File: src/rtl/vissplit.sv
// Receive end of the visibility daisy-chain: deserialises one real/imag beat per
// valid cycle into a LENGTH-lane frame, handed off through a single holding register.

module vissplit_lane #(
    parameter int WIDTH = 7
) (
    input  logic             clock,
    input  logic             reset,
    input  logic             wr,
    input  logic             load,
    input  logic [WIDTH-1:0] din_r,
    input  logic [WIDTH-1:0] din_i,
    output logic [WIDTH-1:0] hold_r,
    output logic [WIDTH-1:0] hold_i
);
    logic [WIDTH-1:0] fb_r, fb_i;
    logic [WIDTH-1:0] mrg_r, mrg_i;

    // completing beat bypasses the fill buffer straight into the holding register
    assign mrg_r = wr ? din_r : fb_r;
    assign mrg_i = wr ? din_i : fb_i;

    always_ff @(posedge clock or negedge reset) begin
        if (!reset) begin
            fb_r   <= '0;
            fb_i   <= '0;
            hold_r <= '0;
            hold_i <= '0;
        end else begin
            if (wr) begin
                fb_r <= din_r;
                fb_i <= din_i;
            end
            if (load) begin
                hold_r <= mrg_r;
                hold_i <= mrg_i;
            end
        end
    end
endmodule

module vissplit #(
    parameter int LENGTH  = 3,
    parameter int WIDTH   = 7,
    parameter bit REVERSE = 1'b0,
    parameter int CBITS   = (LENGTH > 1) ? $clog2(LENGTH) : 1
) (
    input  logic                    clock,
    input  logic                    reset,
    input  logic                    seq_valid_i,
    input  logic [WIDTH-1:0]        seq_rdata_i,
    input  logic [WIDTH-1:0]        seq_idata_i,
    input  logic                    flush_i,
    input  logic                    clear_i,
    output logic                    par_valid_o,
    input  logic                    par_ready_i,
    output logic [LENGTH*WIDTH-1:0] par_rdata_o,
    output logic [LENGTH*WIDTH-1:0] par_idata_o,
    output logic [CBITS-1:0]        fill_o,
    output logic                    overflow_o
);
    logic [CBITS-1:0] fill;
    logic             beat, last, complete, load, drop;
    logic [LENGTH-1:0][WIDTH-1:0] hold_r, hold_i;

    assign beat     = seq_valid_i & ~flush_i;
    assign last     = (fill == CBITS'(LENGTH - 1));
    assign complete = beat & last;
    assign load     = complete & (~par_valid_o | par_ready_i);
    assign drop     = complete & par_valid_o & ~par_ready_i;

    always_ff @(posedge clock or negedge reset) begin
        if (!reset) begin
            fill        <= '0;
            par_valid_o <= 1'b0;
            overflow_o  <= 1'b0;
        end else begin
            if (flush_i)
                fill <= '0;
            else if (seq_valid_i)
                fill <= last ? '0 : fill + 1'b1;

            if (load)
                par_valid_o <= 1'b1;
            else if (par_ready_i)
                par_valid_o <= 1'b0;

            // a drop in the same cycle as clear_i keeps the flag set
            if (drop)
                overflow_o <= 1'b1;
            else if (clear_i)
                overflow_o <= 1'b0;
        end
    end

    for (genvar j = 0; j < LENGTH; j++) begin : g_lane
        localparam int SLOT = REVERSE ? j : LENGTH - 1 - j;
        logic wr;
        assign wr = beat & (fill == CBITS'(SLOT));

        vissplit_lane #(.WIDTH(WIDTH)) u_lane (
            .clock  (clock),
            .reset  (reset),
            .wr     (wr),
            .load   (load),
            .din_r  (seq_rdata_i),
            .din_i  (seq_idata_i),
            .hold_r (hold_r[j]),
            .hold_i (hold_i[j])
        );
    end

    assign par_rdata_o = hold_r;
    assign par_idata_o = hold_i;
    assign fill_o      = fill;
endmodule

File: config.mk
export PLATFORM = ihp-sg13g2
export DESIGN_NAME = vissplit
export DESIGN_NICKNAME = d
export VERILOG_FILES = /design/src/rtl/vissplit.sv
export SDC_FILE = /design/constraint.sdc
export NUM_CORES = 1
export LEC_CHECK = 0
export ABC_AREA = 1
export BUFFER_PORTS_ARGS = -buffer_cell sg13g2_buf_2
export CAP_MARGIN = 10
export CORE_MARGIN = 17
export CORE_UTILIZATION = 30
export CTS_CLUSTER_SIZE = 8
export DETAILED_ROUTE_END_ITERATION = 8
export GPL_TIMING_DRIVEN = 0
export PLACE_DENSITY = 0.6
export SLEW_MARGIN = 15
export SYNTH_ARGS = -nofsm -noshare
export SYNTH_HDL_FRONTEND = slang
export SYNTH_SLANG_ARGS = --single-unit
File: constraint.sdc
create_clock -name clock -period 1.1 [get_ports clock]
set_input_delay 0.165 -clock clock [delete_from_list [all_inputs] [get_ports clock]]
set_output_delay 0.165 -clock clock [all_outputs]
set_load 0.05 [all_outputs]
**Word level (Yosys, flattened, before mapping)**

Cells that the tools add are included.

- Register bits: 88
- Logic and storage cells: 46

- $add $sub $neg: 1
- Eq/ne operators: 2
- Mux-type cells: 13
- Bitwise logic cells: 11
- Reduce and logical (&&, ||, !) cells: 4

Operators by type and width:

| operator | count |
|---|---|
| two-way mux 7 bit | 6 |
| AND 1 bit | 7 |
| two-way mux 2 bit | 3 |
| nonzero test 2 bit | 3 |
| two-way mux 1 bit | 4 |
| NOT 1 bit | 3 |
| adder 2 x 1 -> 2 bit (second input constant) | 1 |
| == test 2 x 1 -> 1 bit (second input constant) | 1 |
| == test 2 bit (second input constant) | 1 |
| logical NOT 2 bit | 1 |
| bitwise OR 1 bit | 1 |

**Logic depth before layout (Yosys ltp)**

Gate-level depths: netlist of the first run.

- Word-level depth: 6
- Gate-level depth with buffers: 8
- Mapped depth without buffers: 7

**By module**

From an unflattened synthesis of the first run, not the netlist that was laid out.

- Cell total of the unflattened synthesis: 381
- Area, all modules: 7293.9 um2

Modules (own cells, without submodules):

| module | times used | cells an instance | area each (um2) | seq. area each (um2) |
|---|---|---|---|---|
| vissplit_lane | 3 | 118 | 2300.7 | 1371.7 |
| vissplit | 1 | 27 | 391.9 | 196.0 |

**Least setup slack after synthesis of the first run**

No wires, ideal clock.

- Path type: register to register
- From: register fill[0] (netlist: fill_o[0])
- To: register g_lane[1].u_lane.hold_i[0]
- Library setup time: 118 ps
- Data arrival time: 977 ps
- Required time: 982 ps
- Setup slack: 5 ps
- Cell stages (with the launch flop): 8
- Path buffers: 1
- Period minus slack after synthesis: 1095 ps
- Cells stage by stage: dfrbpq_1 inv_1 nor2_2 nand2_1 buf_1 nand2b_1 nand3_1 nand2_1

- Cells in the longest elaborated chain, start to end: 3
- Elaborated cells between the ends (all ways): 6
- Those cells by class: eq/ne (2); mux (1); bitwise (3)

Ends and longest elaborated chain:

| item | line | source |
|---|---|---|
| start: declaration | 62 | `logic [CBITS-1:0] fill;` |
| start signal: assignment | 81 | `fill <= last ? '0 : fill + 1'b1;` |
| == test 2 x 1 -> 1 bit / == test 2 bit (equally long branches) | 99, 67 |  |
| AND 1 bit, on equally long branches | 99, 68 |  |
| two-way mux 7 bit / AND 1 bit (equally long branches) | 21, 69 |  |
| end signal: assignment | 36 | `hold_i <= mrg_i;` |
| end: declaration | 14 | `output logic [WIDTH-1:0] hold_i` |

Parallel ways exist; a longest one is shown, timed or not.
A chain may end at the register's enable or synchronous reset.

**Final worst setup path of the first run**

- From: register fill[0] (netlist: fill_o[0])
- To: register g_lane[0].u_lane.hold_r[3]

- Cells in the longest elaborated chain, start to end: 3
- Elaborated cells between the ends (all ways): 4
- Those cells by class: eq/ne (1); mux (1); bitwise (2)

Ends and longest elaborated chain:

| item | line | source |
|---|---|---|
| == test 2 bit * | 67, 99 |  |
| AND 1 bit * | 68, 99 |  |
| two-way mux 7 bit / AND 1 bit (equally long branches) | n/a |  |
| end signal: assignment | 35 | `hold_r <= mrg_r;` |
| end: declaration | 13 | `output logic [WIDTH-1:0] hold_r,` |

Mark *: on every way between the ends. The rest lies on a longest branch, timed or not.

==> out/metrics.cfg, run 1 <==
[grt]
grt_pass1_vias=2693
grt_usage_pct=6.20
grt_antenna_before_repair=0
overflow=0
grt_pass1_wl_um=19200
grt_start_max_net_pins=17

[timing]
slew_violations=0
finalHoldWorstSlack_ns=0.0180
tightest_slew_ns=0.248
rsz0062_at_grt=true
timing.final.crit_share_pct=94.1
fanout_violations=1
setup_violations=0
fin_tns_setup_ns=0
min_period_ns=1.03
setup_ws_ns=0.0652
max_slew_margin_pct=90.1
skew_ns=0.00285
fmax_mhz=966
hold_viol_final=0

[clock_tree]
cts_htree_levels=4
path_clk_slew_ns=0.03
clk_path_buf_depth=2
numCtsBuffers=17
cts_tree=built
cts-root-buf=buf_4
clk_latency_ns=0.33
cts.sink_count=74

[worst_setup_path]
startpoint_type=flop
cp.depth=9
critical_path.top_delay_family=buffers and inverters
cpPeakStageDelay_ns=0.19
r2r.worst_path.cells=9
critPathMostFrequentCell=buf_16
critPathMaxFanout=8
crit_type=reg -> reg
crit_buf_inv=4
end_kind=flop
cp_slowest_cell=dfrbpq_2
critical_path_arrival_ns=1.24
required_ns=1.31
crit_chain=nor2_2, nand2_2, nor2b_2, buf_2, buf_8, buf_16, buf_16, nor2_1, a21oi_1

[detailed_routing]
route.detailed.drc=0
wl_metal2_um=6850
dr_wl_metal3_um=5840
viasPerCell=5.63
drt-wirelength-per-cell_um=28.1
routed_wl_um=12900
maxUsedRoutingLayer=Metal5
ant_nets=0
metal4_length_um=232
drtIter0Drc=143
drt_pass1_iterations=4
vias=2589

[floorplan]
dieHeight_um=170
rows=35
core_region_area_um2=18000
die_w_um=170
tapCellCount=0
die_area_um2=29000
initial_core_util_pct=31.0
io_pins=66

[power_and_ir_drop]
switching_share_pct=26.7
leakagePower_nw=706
p_seq_share_pct=55.5
p_per_area_nw_per_um2=1160
comb_power_share_pct=23.3
power_frac_clock_pct=21.2
p_sw_mw=2.33
ir_drop_mv=13.3
p_int_mw=6.39

[synth]
synth_nets=341
netlist_instances=321
synth_xor_area_share_pct=0
synth-compound-area-share_pct=2.77
synth_common_cells=nand2_1, dfrbpq_1, nand3_1, inv_1, nand2b_1
yosys.area.top_type=dfrbpq_1
synth_comb_area_leader=simple AND/OR/NAND/NOR gates
yosys.area_share.simple_pct=27.9
synth_seq_cells=74
synthTopCellsByArea=dfrbpq_1, nand2_1, nand3_1
yosys.cell_count.top_type=nand2_1
synth.cell_area_um2=5580
synth_flop_cell=dfrbpq_1
synth_area_per_cell_um2=17.4
ys_seq_area_share_pct=65.0
synth.distinct_cells=13
yosys_warnings=1
synth_top_area_share_pct=65.0
muxShareOfSynthArea_pct=0

[layout]
drive_gt1_share_pct=32.2
finalNonFillerCells=460
diodes=0
syn2layout_area_growth_pct=35.1
fin_nets=476
post-route-util_pct=41.9
fillCellCount=1106

[flow_run]
drv_cap=0

[hold_path]
hold_class=in -> reg
worstHoldPathCells=3

[place]
place_ws_ns=-0.406
gp_congestion=0.483
port_buffers=65
numPlacedInstances=413
hpwl_um=9770

[outcome]
failed_checks=max-fanout violations
status=complete, but fails checks

[placed cells by master (no fill, tap or decap), types with 14 or more instances in the layout]
cell | netlist | final
buf_8 | 0 | 28
inv_1 | 19 | 24
and2_1 | 14 | 14
buf_2 | 9 | 70
buf_1 | 8 | 38
dfrbpq_1 | 74 | 72
nand2b_1 | 17 | 17
nand2_1 | 103 | 83
nand3_1 | 42 | 42
nand2_2 | 0 | 20
[final timing paths]
| check | startpoint | slack [ns] | to |
|---|---|---|---|
| worst max-delay path | fill_o[0] | 0.07 | g_lane[0].u_lane.hold_r[3] |
| worst min-delay path | clear_i | 0.02 | overflow_o |
| worst max register to register | fill_o[0] | 0.07 | g_lane[0].u_lane.hold_r[3] |
| worst min register to register | g_lane[1].u_lane.hold_r[3] | 0.29 | g_lane[1].u_lane.hold_r[3] |
| max in group asynchronous | reset | 0.27 | g_lane[1].u_lane.fb_i[2] |
| min in group asynchronous | reset | 0.21 | g_lane[2].u_lane.hold_r[4] |
[repair_timing]
action | 4_1_cts | 5_1_grt
setup buffers | 14 | 15
endpoints found under the hold margin | 0 | 2
hold buffers | 0 | 2
gates resized for setup | 34 | 57
pin swaps | 4 | 10
endpoints found under the setup margin | 62 | 53
[final cells by class]
type	count	area [um^2]	share of cell area (%)
plain buffers	13	245	3.25
clock buffers	17	392	5.20
clock inverters	6	32.7	0.434
inverters	19	105	1.40
multi-input cells	211	1830	24.3
flip-flops and latches	74	3630	48.2
repair buffers	120	1300	17.2
[metal layers]
metal / track usage (%) / vias to the layer above
Metal5: 0 / -
Metal4: 0 / 2
Metal3: 10.1 / 27
Metal2: 15.3 / 1211
Metal1: - / 1349
[through the flow]
| stage | cell area, um^2 | total power [mW] |
|---|---|---|
| global route | 7530 | 9.07 |
| CTS | 7010 | 8.69 |
| global placement | 6170 | 6.73 |
| detailed placement | 6360 | 6.78 |
| finish | 7530 | 8.71 |
| floorplan | 5580 | 6.11 |
[logic make-up (layout without fill, tap and decap cells)]
logic type / count (synthesis) / in the layout
AO/OA/AOI/OAI: 17 / 17
buffers and inverters: 36 / 175
flip-flops: 74 / 74
AND/OR/NAND/NOR: 194 / 194
[power groups by stage]
| stage | sequential [mW] | combinational, mW | clock (mW) |
|---|---|---|---|
| final | 4.84 | 2.03 | 1.85 |
| after floorplan | 5.65 | 0.460 | 0 |
| after CTS | 4.83 | 1.96 | 1.89 |
| after detailed placement | 4.86 | 1.92 | 0 |
| after global placement | 4.84 | 1.89 | 0 |
| after global routing | 4.90 | 2.17 | 2.00 |
[registers in the layout, indices dropped and copies added (netlist names)]
signal                flops
fill_o                    2
par_valid_o               1
g_lane.u_lane.fb_i       14
g_lane.u_lane.fb_r       14
g_lane.u_lane.hold_r     21
overflow_o                1
g_lane.u_lane.hold_i     21
[worst reg2reg max path, delay by kind of cell, from the launching register on]
kind / cells / stage delay, ns
flip-flops: 1 / 0.19
AO/OA/AOI/OAI: 1 / 0.07
buffers and inverters: 4 / 0.36
AND/OR/NAND/NOR: 4 / 0.29
No activity file was read; power rests on OpenSTA's default activity.
==> run 2, diff against run 1 <==
Settings changed: CORE_ASPECT_RATIO set to 0.75, PLACE_DENSITY 0.6 to 0.58, SYNTH_HIERARCHICAL set to 1.
==> run 2 against run 1 <==
Against the previous run: the flow still finishes with violations (max-fanout violations); largest cell class unchanged; sequential share of layout area down 2.7 points; critical path depth fell by 1; wire length increased by 3.0%; clock power increased by 73%; area after synthesis grew 31%; critical path type unchanged.
==> out/metrics.cfg, run 2 <==
[synth]
yosys.area.top_type=dfrbpq_1
ys_seq_area_share_pct=59.1  ; -5.9 points
netlist_instances=381  ; +19%
yosys_warnings=6  ; +5
synth_flop_cell=dfrbpq_1
synth_seq_cells=88  ; +19%
synth_common_cells=nand2_2, nand2_1, dfrbpq_1, buf_8, inv_1
synth_top_area_share_pct=59.1  ; -5.9 points
synth_area_per_cell_um2=19.1  ; +10%
synth.distinct_cells=16  ; +3
yosys.cell_count.top_type=nand2_2
synth.cell_area_um2=7290  ; +31%
synthTopCellsByArea=dfrbpq_1, nand2_2, nand2_1
synth_nets=401  ; +18%

[place]
gp_congestion=0.493  ; +2.0%
hpwl_um=10200  ; +4.9%
port_buffers=65  ; unchanged

[worst_setup_path]
r2r.worst_path.cells=8  ; -1
critPathMaxFanout=6  ; -2
r2r_slack_ns=0.04  ; -0.02 ns
crit_start=fill_o[0]
end_kind=flop
crit-reg2reg-capture=g_lane[0].u_lane/hold_r[5]
critical_path_arrival_ns=1.24  ; about the same
setup.worst_path.end=g_lane[0].u_lane/hold_r[5]
crit_type=reg -> reg
rr_startpoint=fill_o[0]
required_ns=1.28  ; -0.03 ns
startpoint_type=flop

[detailed_routing]
routed_wl_um=13300  ; +3.0%
drt-wirelength-per-cell_um=25.9  ; -7.8%
vias=2634  ; +1.7%
route.detailed.drc=0  ; unchanged
ant_nets=0  ; unchanged
viasPerCell=5.12  ; -9.0%
drt_pass1_iterations=4  ; unchanged
drtIter0Drc=89  ; -38%

[clock_tree]
hold_buffers=0  ; unchanged
path_clk_slew_ns=0.03  ; about the same
clk_path_buf_depth=2  ; unchanged
cts_htree_levels=4  ; unchanged
cts.sink_count=88  ; +19%
numCtsBuffers=17  ; unchanged
cts-root-buf=buf_8
cts_tree=built
clk_latency_ns=0.30  ; -0.03 ns

[grt]
overflow=0  ; unchanged
grt_antenna_before_repair=0  ; unchanged
grt_pass1_wl_um=20300  ; +5.6%
grt_usage_pct=5.06  ; -1.1 points
grt_pass1_vias=3110  ; +15%
grt_start_max_net_pins=17  ; unchanged

[timing]
rsz0062_at_grt=true
finalHoldWorstSlack_ns=0.0651  ; +0.0471 ns
setup_violations=0  ; unchanged
max_slew_margin_pct=90.1  ; about the same
slew_violations=0  ; unchanged
fin_tns_setup_ns=0  ; unchanged
tightest_slew_ns=0.248  ; -0.000387 ns
fanout_violations=1  ; unchanged
skew_ns=0.00703  ; +0.00418 ns
hold_viol_final=0  ; unchanged
min_period_ns=1.06  ; +0.0224 ns
timing.final.crit_share_pct=96.1  ; +2.0 points
fmax_mhz=946  ; -2.1%

[layout]
drive_gt1_share_pct=58.0  ; +26 points
layout_common_cells=nand2_2, dfrbpq_1, nand2_1
fin_nets=528  ; +11%
diodes=0  ; unchanged
syn2layout_area_growth_pct=30.0
final_common_cell=nand2_2

[power_and_ir_drop]
leakagePower_nw=973  ; +38%
p_sw_mw=2.27  ; -2.4%
ir_drop_mv=17.9  ; +35%
p_int_mw=8.02  ; +26%
power_frac_clock_pct=31.0  ; +9.8 points
comb_power_share_pct=16.0  ; -7.3 points
p_per_area_nw_per_um2=1090  ; -6.2%
finalPower_mw=10.3  ; +18%
switching_share_pct=22.1  ; -4.6 points
p_seq_share_pct=53.0  ; -2.5 points

[flow_run]
drv_cap=0  ; unchanged

[floorplan]
dieHeight_um=169  ; -0.76%
tapCellCount=0  ; unchanged
io_pins=66  ; unchanged
core_region_area_um2=23800  ; +32%
rows=35  ; unchanged
die_area_um2=36200  ; +25%
die_w_um=214  ; +26%
initial_core_util_pct=30.7  ; -0.31 points

[outcome]
failed_checks=max-fanout violations
status=complete, but fails checks

[hold_path]
hold_class=in -> reg

-- run 2: cell types whose count changed after synthesis, sizes merged, moves of 12 or more --
cell and delta:
a21oi -14, and2 -14, dfrbpq +14, nand3 -39
nand2 +153, nand2b -14, nor2 -12
-- run 2: cell type report --
class / count / area, um^2
multi-input combinational: 269 / 2620
clock buffer: 17 / 749
sequential: 88 / 4310
clock inverter: 8 / 43.5
inverter: 12 / 136
timing repair buffer: 111 / 1280
buffer: 9 / 343
fill: 1456 / 14300
-- run 2: worst min path at each step --
| stage | depth (start not counted) | start | endpoint |
|---|---|---|---|
| floorplan | 0 | reset | g_lane[0].u_lane/fb_i[0] |
| global placement | 2 | g_lane[0].u_lane/hold_r[6] | g_lane[0].u_lane/hold_r[6] |
| detailed placement | 2 | g_lane[1].u_lane/fb_r[1] | g_lane[1].u_lane/fb_r[1] |
| CTS | 3 | clear_i | overflow_o |
| global route | 3 | clear_i | overflow_o |
| finish | 3 | clear_i | overflow_o |
-- run 2: worst max-delay path: stages (launching register included) --
cell and delay (ns):
dfrbpq_2 0.20, nor2_2 0.10, nand2_2 0.11, nor2_2 0.14
buf_8 0.14, buf_16 0.08, buf_1 0.07, nand2_2 0.04
nand2_1 0.04
-- run 2: power by group through the flow --
stage,Combinational (mW),Sequential [mW],Clock [mW]
2_1_floorplan,0.604,5.99,0
3_3_place_gp,1.58,5.49,0
3_5_place_dp,1.61,5.49,0
4_1_cts,1.64,5.46,3.26
5_1_grt,1.78,5.51,3.38
6_report,1.64,5.46,3.20
-- run 2: per-layer routing --
metal / wire length [um] / GRT usage (%) / vias to the layer above
Metal1: - / - / 1491
Metal5: 0 / 0 / -
Metal2: 6770 / 11.1 / 1136
Metal4: 31 / 0 / 0
Metal3: 6530 / 9.28 / 7
-- run 2: cells by family after synthesis --
family / share of synthesized area (%)
AND/OR/NAND/NOR: 34.8
buffers and inverters: 5.85
flip-flops: 59.1
AO/OA/AOI/OAI: 0.249
-- run 2: through the flow --
step	utilization (%)	instances	instance area (um^2)	worst slack, ns
finish	39.9	514	9490	0.0428
global route	39.9	514	9490	-0.0345
CTS	38.4	507	9120	0.000553
detailed placement	34.3	476	8160	-0.583
global placement	33.4	446	7940	-0.433
floorplan	-	381	7350	-0.140
-- run 2: what timing repair did --
action | CTS | global route
gates resized for setup | 24 | 33
endpoints found under the setup margin | 68 | 33
pin swaps | 4 | 6
setup buffers | 7 | 10
==> run 3, diff against run 2 <==
Settings changed: CORE_MARGIN 17 to 20, CORE_UTILIZATION 30 to 38, PLACE_DENSITY 0.58 to 0.68.
==> run 3 against run 2 <==
Against the previous run: the run still ends with max-fanout violations unresolved; hold slack better by 0.0048 ns; flip-flop and latch count did not move; critical path depth increased by 1; critical endpoint is now g_lane[1].u_lane/hold_i[2].
==> out/metrics.cfg, run 3 (synthesis gave the netlist of run 2 again) <==
[outcome]
status=complete, but fails checks
failed_checks=max-fanout violations

[floorplan]
initial_core_util_pct=39.1  ; +8.3 points
dieHeight_um=160  ; -5.4%
die_area_um2=32000  ; -12%
die_w_um=200  ; -6.6%
rows=31  ; -11%
core_region_area_um2=18700  ; -21%
tapCellCount=0  ; unchanged
io_pins=66  ; unchanged

[detailed_routing]
viasPerCell=5.25  ; +2.5%
drtIter0Drc=83  ; -6.7%
routed_wl_um=13600  ; +2.1%
drt_pass1_iterations=4  ; unchanged
drt-wirelength-per-cell_um=26.4  ; +1.7%
ant_nets=0  ; unchanged
route.detailed.drc=0  ; unchanged
vias=2710  ; +2.9%

[timing]
timing.final.crit_share_pct=95.8  ; -0.33 points
rsz0062_at_grt=true
setup_ws_ns=0.0464  ; +0.00360 ns
fmax_mhz=949  ; +0.34%
max_slew_margin_pct=89.8  ; -0.28 points
fanout_violations=1  ; unchanged
min_period_ns=1.05  ; -0.00360 ns
skew_ns=0.00685  ; -0.000174 ns
tightest_slew_ns=0.255  ; +0.00694 ns
fin_tns_setup_ns=0  ; unchanged
hold_viol_final=0  ; unchanged
setup_violations=0  ; unchanged
slew_violations=0  ; unchanged

[worst_setup_path]
startpoint_type=flop
rr_startpoint=fill_o[0]
crit_type=reg -> reg
crit_start=fill_o[0]
required_ns=1.28  ; about the same
critPathMaxFanout=8  ; +2
end_kind=flop
critical_path_arrival_ns=1.24  ; about the same

[layout]
finalNonFillerCells=516  ; +0.39%
final_area_um2=9500  ; +0.13%
fillCellCount=1031  ; -29%
final_common_cell=nand2_2
layout_common_cells=nand2_2, nand2_1, dfrbpq_1
diodes=0  ; unchanged
drive_gt1_share_pct=57.6  ; -0.42 points
fin_nets=530  ; +0.38%
post-route-util_pct=50.9  ; +11 points
syn2layout_area_growth_pct=30.2

[clock_tree]
path_clk_slew_ns=0.03  ; about the same
clk_latency_ns=0.30  ; about the same
clk_path_buf_depth=2  ; unchanged
cts-root-buf=buf_8
numCtsBuffers=17  ; unchanged
cts.sink_count=88  ; unchanged
cts_tree=built
cts_htree_levels=4  ; unchanged

[place]
hpwl_um=10300  ; +0.94%
port_buffers=65  ; unchanged
numPlacedInstances=476  ; unchanged
gp_congestion=0.505  ; +2.5%
place_ws_ns=-0.570  ; +0.0129 ns
dpl_cell_area_um2=8160  ; unchanged

[grt]
grt_pass1_wl_um=20600  ; +1.6%
grt_usage_pct=5.86  ; +0.80 points
overflow=0  ; unchanged
grt_start_max_net_pins=17  ; unchanged
grt_antenna_before_repair=0  ; unchanged
grt_pass1_vias=3058  ; -1.7%

[power_and_ir_drop]
ir_drop_mv=22.6  ; +26%
p_per_area_nw_per_um2=1090  ; +0.11%
leakagePower_nw=661  ; -32%

[flow_run]
drv_cap=0  ; unchanged

[hold_path]
worstHoldStart=clear_i
hold_class=in -> reg

==> run 3: changes by cell type in the layout (fill, tap and decap cells not counted), sizes merged <==
| cell | previous run | this run |
|---|---|---|
| buf | 137 | 139 |
==> run 3: metal layers <==
layer	vias to the layer above	wire length, um	GRT usage (%)
Metal3	12	6380	10.4
Metal2	1211	7190	13.3
Metal4	0	33	0
Metal1	1487	-	-
Metal5	-	0	0
==> run 3: cell type report <==
cell class                      count  area [um^2]  share of cell area [%]
Clock inverter                      8         43.5                   0.458
Buffer                              9          343                    3.61
Clock buffer                       17          749                    7.89
Inverter                           12          136                    1.43
Multi-Input combinational cell    269         2600                    27.4
Timing Repair Buffer              113         1310                    13.8
Sequential cell                    88         4310                    45.4
==> run 3: path summary, 6_finish.rpt <==
| kind | to | slack [ns] | depth (start not counted) |
|---|---|---|---|
| worst max-delay path | g_lane[1].u_lane/hold_i[2] | 0.05 | 9 |
| worst min-delay path | overflow_o | 0.07 | 3 |
| worst max register to register | g_lane[1].u_lane/hold_i[2] | 0.05 | 9 |
| worst min register to register | g_lane[2].u_lane/hold_i[4] | 0.29 | 2 |
| max in group asynchronous | g_lane[2].u_lane/fb_r[5] | 0.30 | 4 |
| min in group asynchronous | g_lane[0].u_lane/hold_r[5] | 0.34 | 3 |
==> run 3: metrics by stage <==
| step | total power, mW | hold WS, ns |
|---|---|---|
| after global placement | 7.07 | 0.282 |
| after floorplan | 6.60 | 0.262 |
| after detailed placement | 7.12 | 0.286 |
| after CTS | 10.4 | 0.0598 |
| final | 10.3 | 0.0700 |
| after global routing | 10.7 | 0.0574 |
==> run 3: repair_timing <==
action | in CTS | in global routing
setup buffers | 17 | 4
hold buffers | 0 | 0
hold endpoints to repair | 0 | 0
pin swaps | 5 | 6
resized for setup | 23 | 33
endpoints found under the setup margin | 68 | 38
==> run 3: report_power, final <==
part | switching (mW) | internal, mW
combinational | 1.09 | 0.558
sequential | 0.191 | 5.27
clock | 1.02 | 2.20
==> run 3: critical path, stage by stage (launching register included) <==
cell,delay (ns)
dfrbpq_2,0.19
nor2_2,0.08
buf_1,0.09
nand2_2,0.08
nor2_2,0.12
buf_8,0.14
buf_16,0.09
buf_16,0.07
nand2_2,0.05
nand2_2,0.03
